`src/rtl/wb_port_arbiter.sv`:
```
// rtl/wb_port_arbiter.sv - register file write port arbiter (ALU writeback vs long-latency unit)

`ifndef REG_IDX_W
`define REG_IDX_W 5
`endif
`ifndef WORD_W
`define WORD_W 32
`endif

module wb_port_arbiter #(
  parameter int MAX_WAIT = 4,
  parameter int CNT_W    = 16
) (
  input  logic                  clk,
  input  logic                  clr,
  input  logic                  i_alu_en,
  input  logic [`REG_IDX_W-1:0] i_alu_reg,
  input  logic [`WORD_W-1:0]    i_alu_data,
  input  logic                  i_ll_valid,
  input  logic [`REG_IDX_W-1:0] i_ll_reg,
  input  logic [`WORD_W-1:0]    i_ll_data,
  output logic                  o_ll_ready,
  output logic                  o_stall,
  output logic                  o_rf_we,
  output logic [`REG_IDX_W-1:0] o_rf_reg,
  output logic [`WORD_W-1:0]    o_rf_data,
  output logic [CNT_W-1:0]      o_stall_cnt
);

  typedef enum logic {ARB, STALL} state_t;

  // Last tolerated blocked count before a forced bubble
  localparam logic [3:0] WAIT_LAST = 4'(MAX_WAIT - 1);

  state_t                  r_state;
  logic [3:0]              r_wait_cnt;
  logic                    r_stall;
  logic                    r_rf_we;
  logic [`REG_IDX_W-1:0]   r_rf_reg;
  logic [`WORD_W-1:0]      r_rf_data;
  logic [CNT_W-1:0]        r_stall_cnt;

  logic w_alu_act;
  logic w_ll_x0;
  logic w_ll_ready;
  logic w_ll_hs;
  logic w_ll_blocked;

  // Writes to x0 never occupy the port; LL x0 writes are swallowed at once
  assign w_alu_act    = i_alu_en && (i_alu_reg != '0);
  assign w_ll_x0      = i_ll_valid && (i_ll_reg == '0);
  assign w_ll_ready   = clr && i_ll_valid && (w_ll_x0 || !w_alu_act);
  assign w_ll_hs      = w_ll_ready;
  assign w_ll_blocked = i_ll_valid && !w_ll_ready;

  assign o_ll_ready  = w_ll_ready;
  assign o_stall     = r_stall;
  assign o_rf_we     = r_rf_we;
  assign o_rf_reg    = r_rf_reg;
  assign o_rf_data   = r_rf_data;
  assign o_stall_cnt = r_stall_cnt;

  // Registered write port: ALU first, then an accepted non-x0 LL write
  always_ff @(posedge clk or negedge clr) begin
    if (!clr) begin
      r_rf_we   <= 1'b0;
      r_rf_reg  <= '0;
      r_rf_data <= '0;
    end else if (w_alu_act) begin
      r_rf_we   <= 1'b1;
      r_rf_reg  <= i_alu_reg;
      r_rf_data <= i_alu_data;
    end else if (w_ll_hs && !w_ll_x0) begin
      r_rf_we   <= 1'b1;
      r_rf_reg  <= i_ll_reg;
      r_rf_data <= i_ll_data;
    end else begin
      r_rf_we   <= 1'b0;
    end
  end

  // Bounded-wait scheduler: count blocked LL cycles, force a bubble at the limit
  always_ff @(posedge clk or negedge clr) begin
    if (!clr) begin
      r_state     <= ARB;
      r_wait_cnt  <= '0;
      r_stall     <= 1'b0;
      r_stall_cnt <= '0;
    end else begin
      case (r_state)
        ARB: begin
          if (w_ll_blocked) begin
            if (r_wait_cnt == WAIT_LAST) begin
              r_state    <= STALL;
              r_stall    <= 1'b1;
              r_wait_cnt <= '0;
              if (r_stall_cnt != '1) begin
                r_stall_cnt <= r_stall_cnt + CNT_W'(1);
              end
            end else begin
              r_wait_cnt <= r_wait_cnt + 4'd1;
            end
          end else begin
            r_wait_cnt <= '0;
          end
        end
        STALL: begin
          // An in-flight ALU write may still win the first STALL cycle
          if (w_ll_hs || !i_ll_valid) begin
            r_state    <= ARB;
            r_stall    <= 1'b0;
            r_wait_cnt <= '0;
          end
        end
        default: begin
          r_state    <= ARB;
          r_stall    <= 1'b0;
          r_wait_cnt <= '0;
        end
      endcase
    end
  end

endmodule

```
`config.mk`:
```
export PLATFORM = ihp-sg13g2
export DESIGN_NAME = wb_port_arbiter
export DESIGN_NICKNAME = d
export VERILOG_FILES = /design/src/rtl/wb_port_arbiter.sv
export SDC_FILE = /design/constraint.sdc
export NUM_CORES = 1
export LEC_CHECK = 0
export ABC_CLOCK_PERIOD_IN_PS = 1900
export BUFFER_PORTS_ARGS = -buffer_cell sg13g2_buf_2
export CAP_MARGIN = 30
export CORE_AREA = 24 24 126 129
export CTS_BUF_LIST = sg13g2_buf_8
export DETAILED_ROUTE_END_ITERATION = 8
export DIE_AREA = 0 0 150 153
export GPL_TIMING_DRIVEN = 0
export PLACE_DENSITY = 0.89
export RECOVER_POWER = 50
export SETUP_SLACK_MARGIN = 0.15
export SLEW_MARGIN = 25
export SYNTH_ARGS = -nofsm -noshare
export SYNTH_HDL_FRONTEND = slang
export SYNTH_SLANG_ARGS = --single-unit
```
`constraint.sdc`:
```
create_clock -name clk -period 1.9 [get_ports clk]
set_clock_uncertainty 0.1 [all_clocks]
set_input_delay 0.285 -clock clk [delete_from_list [all_inputs] [get_ports clk]]
set_output_delay 0.285 -clock clk [all_outputs]
set_load 0.1 [all_outputs]
```
# Word-level counts from Yosys, hierarchy flattened
# Index checks and enable logic that the tools add are counted.
classes:
  eq_ne: 5
  n_mux: 18
  n_reduce_logical: 17
  bitwise_logic: 1
  n_addsub: 2
ops:
  columns: ["operator", "n"]
  rows:
  - ["two-way mux 32 bit", 2]
  - ["adder 16 x 1 -> 16 bit (second input constant)", 1]
  - ["!= test 16 bit (second input constant)", 1]
  - ["two-way mux 4 bit", 3]
  - ["two-way mux 5 bit", 2]
  - ["two-way mux 1 bit", 8]
  - ["one-hot mux 4 bit (2 select lines)", 1]
  - ["logical AND 1 bit", 6]
  - ["logical NOT 5 bit", 1]
  - ["nonzero test 5 bit", 1]
  - ["adder 4 x 1 -> 4 bit (second input constant)", 1]
  - ["equality test 4 x 2 -> 1 bit (second input constant)", 1]
  - ["logical NOT 1 bit", 4]
  - ["!= test 2 bit (second input constant)", 2]
  - ["one-hot mux 1 bit (2 select lines)", 2]
  - ["AND reduction 4 bit", 1]
  - ["AND reduction 3 bit", 1]
  - ["logical OR 1 bit", 2]
  - ["!= test 2 x 1 -> 1 bit (second input constant)", 1]
  - ["nonzero test 2 bit", 1]
  - ["NOT 1 bit", 1]
totals:
  wordCells: 50
  out_inout_bits: 56
  input_bits: 78
  register_bits: 60

# Longest topological paths before layout
# Gate-level depths: netlist of run 1.
depth:
  ltp_word: 9
  depth_mapped: 8
  ltp_nobuf: 5

# Worst setup path after synthesis of run 1
# Ideal clock, no wire load.
synth_path:
  kind: "input to output"
  from: "input i_alu_reg[2]"
  to: "output o_ll_ready"
  path_stages: 4
  setup_slack_ns: 0.151
  t_required_ns: 1.515
  arrival_time_ns: 1.364
  path_buffers: 1
  path_cell_list: "nor4_2 -> a21oi_2 -> buf_1 -> a21oi_1"
synth_via:
  elab_chain_cells: 5
synth_lines:
  columns: ["item", "line_no", "rtl"]
  rows:
  - ["start: declaration", "17", "input logic [`REG_IDX_W-1:0] i_alu_reg,"]
  - ["nonzero test 5 bit", "50", "assign w_alu_act = i_alu_en && (i_alu_reg != '0);"]
  - ["logical AND 1 bit", "50", null]
  - ["logical NOT 1 bit", "52", "assign w_ll_ready = clr && i_ll_valid && (w_ll_x0 || !w_alu_act);"]
  - ["logical OR 1 bit", "52", null]
  - ["logical AND 1 bit", "52", null]
  - ["end: declaration", "22", "output logic o_ll_ready,"]
# Every way passes these cells.

# Final worst setup path of run 1
# Ends and elaborated chain as after synthesis.

==> results.py, run 1 <==
metrics = {
    "pwr": {
        "p_total_mw": 4.03,
        "irDropWorstVdd_mv": 6.30,
        "power_leakage_nw": 235,
        "p_per_area_nw_per_um2": 548,
    },
    "yosys": {
        "ys_ff_latch": 60,
        "seq_area_frac_synth_pct": 53.1,
        "yosysWarnings": 1,
        "synth_top_area_share_pct": 53.1,
        "synth_most_common_cell": "a21oi_1",
        "synth_ff_type": "dfrbpq_1",
        "syn-cell-area_um2": 5540,
        "netlist-cell-type-count": 30,
        "netlist_top_cells_count": "80 x a21oi_1, 60 x dfrbpq_1, 42 x nor2_1",
        "synth_area_leaders": "dfrbpq_1 53%, a21oi_1 13%, and2_1 5.9%",
        "syn_inst": 324,
        "syn_avg_cell_area_um2": 17.1,
        "syn_nets": 402,
        "synth_top_area_cell": "dfrbpq_1",
    },
    "drt": {
        "wl_metal3_um": 6510,
        "viasPerCell": 5.78,
        "dr_wl_metal4_um": 827,
        "avgRoutedWirePerCell_um": 28.7,
        "final_antenna_net_count": 0,
        "dr.pass1.iters": 4,
        "num_vias": 2948,
        "drtIter0Drc": 144,
        "drt_wl_total_um": 14600,
        "drc": 0,
        "drt-metal2-wl_um": 7290,
    },
    "sta": {
        "setup_violations": 0,
        "timing.final.ws_setup_ns": 0.246,
        "relSlewSlack_pct": 81.8,
        "drv_slew": 0,
        "drv_fanout": 1,
        "period_minus_slack_ns": 1.65,
        "rsz0062_at_grt": "false",
        "fmax_ghz": 0.605,
        "fin_setup_tns_ns": 0,
        "hold_violations": 0,
        "worstMarginPinSlew_ns": 0.455,
        "finalCritPeriodShare_pct": 87.0,
    },
    "cts": {
        "clkLatencyLatePin_ns": 0.22,
        "cts-root-buf": "buf_8",
        "clock_path_buffers": 2,
        "cts_buffers": 17,
        "cts.sinks": 60,
        "tritoncts": "done",
        "htreeDepth": 4,
        "cts-hold-fix-buffers": 0,
        "clkTransAtPathRegs_ns": 0.03,
    },
    "placed_design": {
        "gp_congestion": 0.581,
        "port_buffers": 133,
        "place_ws_ns": -0.103,
        "hpwl_um": 12100,
        "placed_area_um2": 6950,
    },
    "critical_path": {
        "critPathLaunchType": "input pin",
        "rr_endpoint": "o_stall_cnt[10]",
        "worstSetupPathType": "input pin to output pin",
        "timing.critical_path.fanout_max": 8,
        "worstReg2RegStart": "o_stall_cnt[0]",
        "crit_arrival_ns": 1.27,
        "rrSetupSlack_ns": 0.30,
        "endpoint_kind": "output pin",
        "worstPathRequired_ns": 1.51,
        "reg2reg_depth": 8,
    },
    "finish": {
        "area_delta_synth_final_pct": 32.9,
        "fin_util_pct": 70.9,
        "fin_nets": 586,
        "largest_register_ffs": 32,
        "n_antenna_cell": 0,
        "nFillCells": 520,
        "fin_area_um2": 7360,
        "multi_input_area_um2": 2250,
        "regArea_um2": 2940,
        "drive_above_1_share_pct": 28.0,
    },
    "floorplanning": {
        "io-pin-count": 134,
        "die_h_um": 153,
        "tap_cells": 0,
        "die_area_um2": 23000,
        "core_area_um2": 10400,
        "start_util_pct": 53.3,
        "die_x_um": 150,
        "row_count": 27,
    },
    "hold_path": {
        "holdPathStages": 3,
        "hold_class": "input pin to flip-flop",
        "worstHoldEndpoint": "o_rf_data[15]",
        "hold_start": "i_ll_data[15]",
    },
    "grt": {
        "grt_overflow": 0,
        "gr-usage-all-layers_pct": 8.60,
        "first_global_vias": 2965,
        "grt_antenna_before_repair": 0,
        "grt_pass1_wl_um": 21400,
        "grt_max_degree": 17,
    },
    "outcome": {
        "status": "finished, violations left",
        "violations": "fanout limit",
    },
    "job": {
        "max_cap_violations": 0,
    },
}
==> how the worst max path moves through the flow <==
stage	start	to
after floorplan	i_alu_reg[2]	o_ll_ready
after global placement	clr	o_rf_data[17]
after detailed placement	clr	o_rf_data[17]
after CTS	i_alu_reg[2]	o_ll_ready
after global routing	clr	o_rf_data[17]
final	i_alu_reg[2]	o_ll_ready
==> where the power goes <==
part | internal, mW | switching [mW] | total, mW
registers | 1.90 | 0.0805 | 1.98
logic | 0.224 | 0.813 | 1.04
clock network | 0.655 | 0.360 | 1.01
==> metrics by stage <==
stage | instances | hold slack (ns)
2_1_floorplan | 324 | 0.182
3_3_place_gp | 457 | 0.180
3_5_place_dp | 486 | 0.190
4_1_cts | 507 | 0.164
5_1_grt | 510 | 0.163
6_report | 510 | 0.175
==> kinds of logic (layout without fill, tap and decap cells) <==
group                     Yosys count  after routing  share of synthesized area, %
xor gates and xnor gates           14             14                          3.67
AOI/OAI and AO/OA                  87             87                          14.6
muxes                               2              2                         0.655
and+or+nand+nor                   126            126                          21.8
buffers and inverters              35            221                          6.23
DFF                                60             60                          53.1
==> layer usage <==
metal	track usage, %	up-vias	part of all wire [%]
Metal3	13.5	86	45
Metal4	0.823	0	5.7
Metal5	0	-	0
Metal1	-	1521	-
Metal2	20.8	1341	50
==> area by class of cell <==
| type | count | share of cell area, % |
|---|---|---|
| plain buffers | 23 | 3.80 |
| clock buffers | 17 | 5.45 |
| clock inverters | 4 | 0.296 |
| inverters | 12 | 0.888 |
| multi-input cells | 229 | 30.6 |
| flip-flops and latches | 60 | 39.9 |
| repair buffers | 165 | 19.0 |
==> what timing repair did <==
item | CTS | global route
endpoints found under the setup margin | 12 | 28
pin swaps | 0 | 1
setup buffers | 0 | 2
resized for setup | 3 | 4
==> placed cells by master (no fill, tap or decap), drive strengths merged <==
cell type / synthesis / routed
a21o: 3 / 3
inv: 12 / 16
a21oi: 81 / 81
nor4: 13 / 13
xor2: 10 / 10
and4: 1 / 1
nand3: 5 / 5
nor3: 7 / 7
nor2: 43 / 43
nand2: 8 / 8
nand4: 4 / 4
mux2: 2 / 2
nor2b: 1 / 1
nand2b: 1 / 1
or2: 4 / 4
or3: 2 / 2
xnor2: 4 / 4
dfrbpq: 60 / 60
and2: 36 / 36
a22oi: 1 / 1
nand3b: 1 / 1
o21ai: 2 / 2
buf: 23 / 205
==> worst max-delay path, stage by stage <==
cell and delay (ns):
buf_2 0.07, nor4_2 0.18, a21oi_2 0.11, buf_2 0.13
buf_1 0.11, buf_2 0.14, a21oi_1 0.12, buf_8 0.14
Note: power is estimated with default switching activity, not from simulation.
==> run 2, diff against run 1 <==
Settings changed: CORE_AREA 24 24 126 129 to 24 24 127 130, CTS_BUF_LIST sg13g2_buf_8 to not set, DIE_AREA 0 0 150 153 to 0 0 151 154, GPL_TIMING_DRIVEN 0 to 1, PLACE_DENSITY 0.89 to 0.88.
==> run 2 against run 1 <==
Compared with the run above: the run still ends with fanout limit unresolved; final cell count fell by 3.3%; worst hold slack got worse by 0.11 ns; flip-flop and latch count did not move; via count fell by 2.1%; sequential share of layout area rose by 1.5 points.
==> results.py, run 2 (same netlist as run 1, synthesis figures left out) <==
metrics = {
    "outcome": {
        "status": "finished, violations left",
        "violations": "fanout limit",
    },
    "hold_path": {
        "worstHoldEndpoint": "o_rf_data[23]",
        "hold_class": "input pin to flip-flop",
        "hold_start": "i_ll_data[23]",
        "holdPathStages": 3,
    },
    "finish": {
        "regArea_um2": 2940,
        "n_antenna_cell": 0,
        "multi_input_area_um2": 2240,
        "final_common_cell": "buf_2",
        "area_delta_synth_final_pct": 28.1,
        "largest_register_ffs": 32,
        "drive_above_1_share_pct": 27.4,
        "fin_nets": 569,
        "mostFrequentLayoutCells": "108 x buf_2, 81 x a21oi_1, 63 x buf_1, 60 x dfrbpq_1, 42 x nor2_1",
        "nFillCells": 509,
    },
    "grt": {
        "grt_antenna_before_repair": 0,
        "gr-usage-all-layers_pct": 8.10,
        "metal4_usage_pct": 0,
        "grt.metal3_usage_pct": 12.3,
        "grtUsagemetal2_pct": 21.0,
        "grt_pass1_wl_um": 20300,
        "grt_max_degree": 17,
        "busiest_layer": "Metal2",
        "first_global_vias": 2776,
        "grt_overflow": 0,
    },
    "sta": {
        "fmax_ghz": 0.629,
        "drv_slew": 0,
        "finalCritPeriodShare_pct": 83.7,
        "relSlewSlack_pct": 82.2,
        "rsz0062_at_grt": "false",
        "hold_violations": 0,
        "fin_setup_tns_ns": 0,
        "worstMarginPinSlew_ns": 0.447,
        "timing.final.ws_setup_ns": 0.310,
        "drv_fanout": 1,
        "period_minus_slack_ns": 1.59,
        "setup_violations": 0,
    },
    "cts": {
        "cts-root-buf": "buf_4",
        "cts_resized": 0,
        "htreeDepth": 4,
        "tritoncts": "done",
        "cts_buffers": 17,
        "cts_setup_buffers": 0,
        "clkLatencyLatePin_ns": 0.33,
        "cts.sinks": 60,
        "clkTransAtPathRegs_ns": 0.03,
        "cts-hold-fix-buffers": 0,
        "clock_path_buffers": 2,
    },
    "pwr": {
        "p_per_area_nw_per_um2": 562,
        "irDropWorstVdd_mv": 4.71,
        "power_leakage_nw": 260,
    },
    "critical_path": {
        "critPathLaunchType": "input pin",
        "rrSetupSlack_ns": 0.31,
        "worstReg2RegStart": "o_stall_cnt[1]",
        "reg2reg_depth": 6,
        "worstSetupPathType": "input pin to output pin",
        "critPathSlowestCell": "buf_2",
        "cpMostUsedCell": "a21oi_1",
        "rr_endpoint": "o_stall_cnt[8]",
        "cpPeakStageDelay_ns": 0.25,
        "crit_arrival_ns": 1.20,
        "timing.critical_path.fanout_max": 7,
        "endpoint_kind": "output pin",
        "worstPathRequired_ns": 1.51,
        "crit_chain": "buf_1 -> nor4_1 -> a21oi_1 -> a21oi_1 -> buf_2",
    },
    "placed_design": {
        "hpwl_um": 11600,
        "place_ws_ns": 0.292,
        "gp_congestion": 0.575,
        "port_buffers": 133,
    },
    "drt": {
        "avgRoutedWirePerCell_um": 28.2,
        "drtIter0Drc": 136,
        "drc": 0,
        "dr.pass1.iters": 4,
        "viasPerCell": 5.86,
        "drt_wl_total_um": 13900,
        "num_vias": 2887,
        "final_antenna_net_count": 0,
    },
    "floorplanning": {
        "core_area_um2": 10500,
        "io-pin-count": 134,
        "die_area_um2": 23300,
        "die_x_um": 151,
        "row_count": 27,
        "tap_cells": 0,
        "die_h_um": 154,
        "start_util_pct": 52.8,
    },
    "job": {
        "max_cap_violations": 0,
    },
}
## run 2: cell types whose count changed in the layout (fill, tap and decap cells not counted), sizes merged
| cell | delta |
|---|---|
| buf | -17 |
## run 2: how the worst max path moves through the flow
stage | cells past startpoint | startpoint | to
after global placement | 8 | i_ll_reg[2] | o_stall_cnt[6]
after CTS | 6 | o_stall_cnt[1] | o_stall_cnt[8]
final | 5 | i_alu_reg[2] | o_ll_ready
after detailed placement | 7 | i_alu_reg[2] | o_stall_cnt[6]
after global routing | 6 | o_stall_cnt[1] | o_stall_cnt[10]
after floorplan | 4 | i_alu_reg[2] | o_ll_ready
## run 2: metrics by stage
step	util (%)	std cells	total power [mW]	hold slack, ns	instance area (um^2)
2_1_floorplan	-	324	2.76	0.182	5540
3_3_place_gp	64.3	472	3.01	0.179	6740
3_5_place_dp	64.3	472	3.03	0.187	6740
4_1_cts	68.3	493	4.03	0.0598	7160
5_1_grt	67.7	493	4.13	0.0498	7090
6_report	67.7	493	3.99	0.0672	7090
## run 2: worst max-delay path: cells and delay by family
| kind | cells | cell delay, ns |
|---|---|---|
| AOI/OAI and AO/OA | 2 | 0.39 |
| buffers and inverters | 2 | 0.32 |
| and+or+nand+nor | 1 | 0.21 |
## run 2: per-layer routing
metal	vias to the layer above	part of all wire, %	routed length [um]
Metal1	1487	-	-
Metal2	1310	54	7550
Metal3	90	43	5960
Metal4	0	2.8	382
Metal5	-	0	0
## run 2: report_power, final
part	internal [mW]	switching [mW]
clock	0.639	0.358
combinational	0.209	0.801
sequential	1.90	0.0819
total	2.75	1.24
## run 2: final cells by class
class	instances	share of cell area, %
sequential	60	41.4
multi-input combinational	229	31.5
inverter	12	0.921
clock buffer	17	5.53
timing repair buffer	171	20.3
clock inverter	4	0.307
==> run 3, diff against run 2 <==
Settings changed: ABC_CLOCK_PERIOD_IN_PS 1900 to 1270, CORE_AREA 24 24 127 130 to 24 24 136 139, DIE_AREA 0 0 151 154 to 0 0 160 163, PLACE_DENSITY 0.88 to 0.79.
Clock period 1.9 ns to 1.27 ns, I/O delays scaled along.
==> run 3 against run 2 <==
Compared with the run above: the flow finishes with violations (fanout limit, setup timing); clock power grew 68%; final cell count up 24%; via count is 27% higher; combinational power grew 110%; global-route usage up 0.11 points; utilization is 14 points higher; die area is 12% higher; power increased by 71%; routed wire length is 43% higher; worst hold slack got worse by 0.060 ns; clock-buffer cell count up 11; largest cell class is now non-clock buffers; largest power group unchanged; highest routed layer unchanged.
==> results.py, run 3 (same netlist as run 1, synthesis figures left out) <==
metrics = {
    "placed_design": {
        "placed_area_um2": 7370,
        "gp_congestion": 0.565,
        "port_buffers": 133,
        "hpwl_um": 11600,
    },
    "pwr": {
        "p_total_mw": 6.82,
        "irDropWorstVdd_mv": 10.6,
        "p_per_area_nw_per_um2": 678,
        "power_leakage_nw": 269,
    },
    "sta": {
        "drv_fanout": 1,
        "fin_setup_tns_ns": -0.0256,
        "drv_slew": 0,
        "fmax_ghz": 0.772,
        "rsz0062_at_grt": "true",
        "finalCritPeriodShare_pct": 102,
        "worstMarginPinSlew_ns": 0.451,
        "period_minus_slack_ns": 1.29,
        "hold_violations": 0,
        "setup_violations": 2,
        "timing.final.ws_setup_ns": -0.0246,
        "relSlewSlack_pct": 82.0,
    },
    "critical_path": {
        "rr_endpoint": "o_stall_cnt[10]",
        "rrSetupSlack_ns": -0.02,
        "crit_start": "r_wait_cnt[0]",
        "crit_chain": "nand3b_1 -> buf_2 -> nor4_2 -> nand4_1 -> nor3_2 -> xor2_1",
        "critPathSlowestCell": "nor4_2",
        "timing.critical_path.fanout_max": 4,
        "crit_arrival_ns": 1.41,
        "worstReg2RegStart": "r_wait_cnt[0]",
        "reg2reg_depth": 6,
        "critical_path.top_delay_family": "simple AND/OR/NAND/NOR gates",
        "cp_num_buf_inv": 1,
        "endpoint_kind": "flip-flop",
        "cpPeakStageDelay_ns": 0.22,
        "worstSetupPathType": "flip-flop to flip-flop",
        "worstPathRequired_ns": 1.38,
        "critPathLaunchType": "flip-flop",
    },
    "drt": {
        "num_vias": 3665,
        "final_antenna_net_count": 0,
        "avgRoutedWirePerCell_um": 32.7,
        "viasPerCell": 6.02,
        "drc": 0,
        "drt_wl_total_um": 19900,
        "dr.pass1.iters": 4,
        "drtIter0Drc": 416,
    },
    "finish": {
        "largest_register_ffs": 32,
        "fin_nets": 674,
        "drive_above_1_share_pct": 54.8,
        "fin_area_um2": 10100,
        "mostFrequentLayoutCells": "138 x buf_2, 62 x buf_1, 54 x a21oi_2, 44 x dfrbpq_1, 40 x dlygate4sd3_1",
        "multi_input_area_um2": 2770,
        "nFillCells": 375,
        "regArea_um2": 2970,
        "n_antenna_cell": 0,
        "final_common_cell": "buf_2",
        "area_delta_synth_final_pct": 81.7,
    },
    "hold_path": {
        "worstHoldEndpoint": "o_rf_data[16]",
        "holdPathStages": 4,
        "hold_class": "input pin to flip-flop",
        "hold_start": "i_alu_data[16]",
    },
    "floorplanning": {
        "tap_cells": 0,
        "die_area_um2": 26100,
        "io-pin-count": 134,
        "start_util_pct": 45.2,
        "core_area_um2": 12300,
        "die_h_um": 163,
        "row_count": 29,
        "die_x_um": 160,
    },
    "cts": {
        "clkLatencyLatePin_ns": 0.33,
        "cts.sinks": 60,
        "cts-root-buf": "buf_4",
        "clock_path_buffers": 2,
        "cts_buffers": 17,
        "htreeDepth": 4,
        "tritoncts": "done",
        "clkTransAtPathRegs_ns": 0.03,
    },
    "job": {
        "max_cap_violations": 0,
    },
    "grt": {
        "grt_overflow": 0,
        "grt_antenna_before_repair": 0,
        "grt_max_degree": 17,
        "gr-usage-all-layers_pct": 8.21,
        "grt_pass1_wl_um": 23700,
        "first_global_vias": 3358,
    },
    "outcome": {
        "violations": "fanout limit, setup timing",
        "status": "finished, violations left",
    },
}
## run 3: changes by cell type in the layout (fill, tap and decap cells not counted), sizes merged
cell	previous run	this run
buf	188	264
dlygate4sd3	0	40
## run 3: final cells by class
cell class	instances	area share, %
repair buffers	276	37.5
clock inverters	4	0.216
flip-flops and latches	60	29.5
multi-input cells	229	27.5
inverters	12	0.667
clock buffers	28	4.69
## run 3: timing repair
action | CTS | global route
endpoints found under the setup margin | 24 | 69
pin swaps | 15 | 49
hold buffers | 31 | 9
gates resized for setup | 23 | 149
endpoints found under the hold margin | 31 | 9
setup buffers | 19 | 17
## run 3: stage by stage
step,std cells,hold slack (ns),setup WS [ns],util (%)
finish,609,0.00721,-0.0246,82.1
global route,609,-0.00863,-0.0871,82.1
CTS,583,0.00237,0.0420,70.8
detailed placement,501,0.183,-0.0725,60.1
global placement,501,0.181,-0.0383,60.1
floorplan,324,0.182,-0.181,-
## run 3: routing by layer
metal   vias up  routed length [um]  GRT usage (%)
Metal1     1718                   -              -
Metal2     1762               11600           23.8
Metal3      185                6640           10.5
Metal4        0                1610          0.262
Metal5        -                   0              0
## run 3: worst max-delay path by stage
stage               slack [ns]  depth (start not counted)               to
floorplan                -0.18                          6  o_stall_cnt[13]
global placement         -0.04                          8  o_stall_cnt[13]
detailed placement       -0.07                          8  o_stall_cnt[13]
CTS                       0.04                          5  o_stall_cnt[13]
global route             -0.09                          6  o_stall_cnt[12]
finish                   -0.02                          6  o_stall_cnt[10]
## run 3: tightest hold or removal path: stages
cell and delay, ns:
buf_2 0.06, and2_1 0.06, a21oi_1 0.04, a21oi_1 0.05
## run 3: power by group
| part | internal (mW) | switching (mW) | total (mW) |
|---|---|---|---|
| combinational | 0.752 | 1.41 | 2.16 |
| clock | 1.06 | 0.617 | 1.67 |
| sequential | 2.86 | 0.120 | 2.98 |
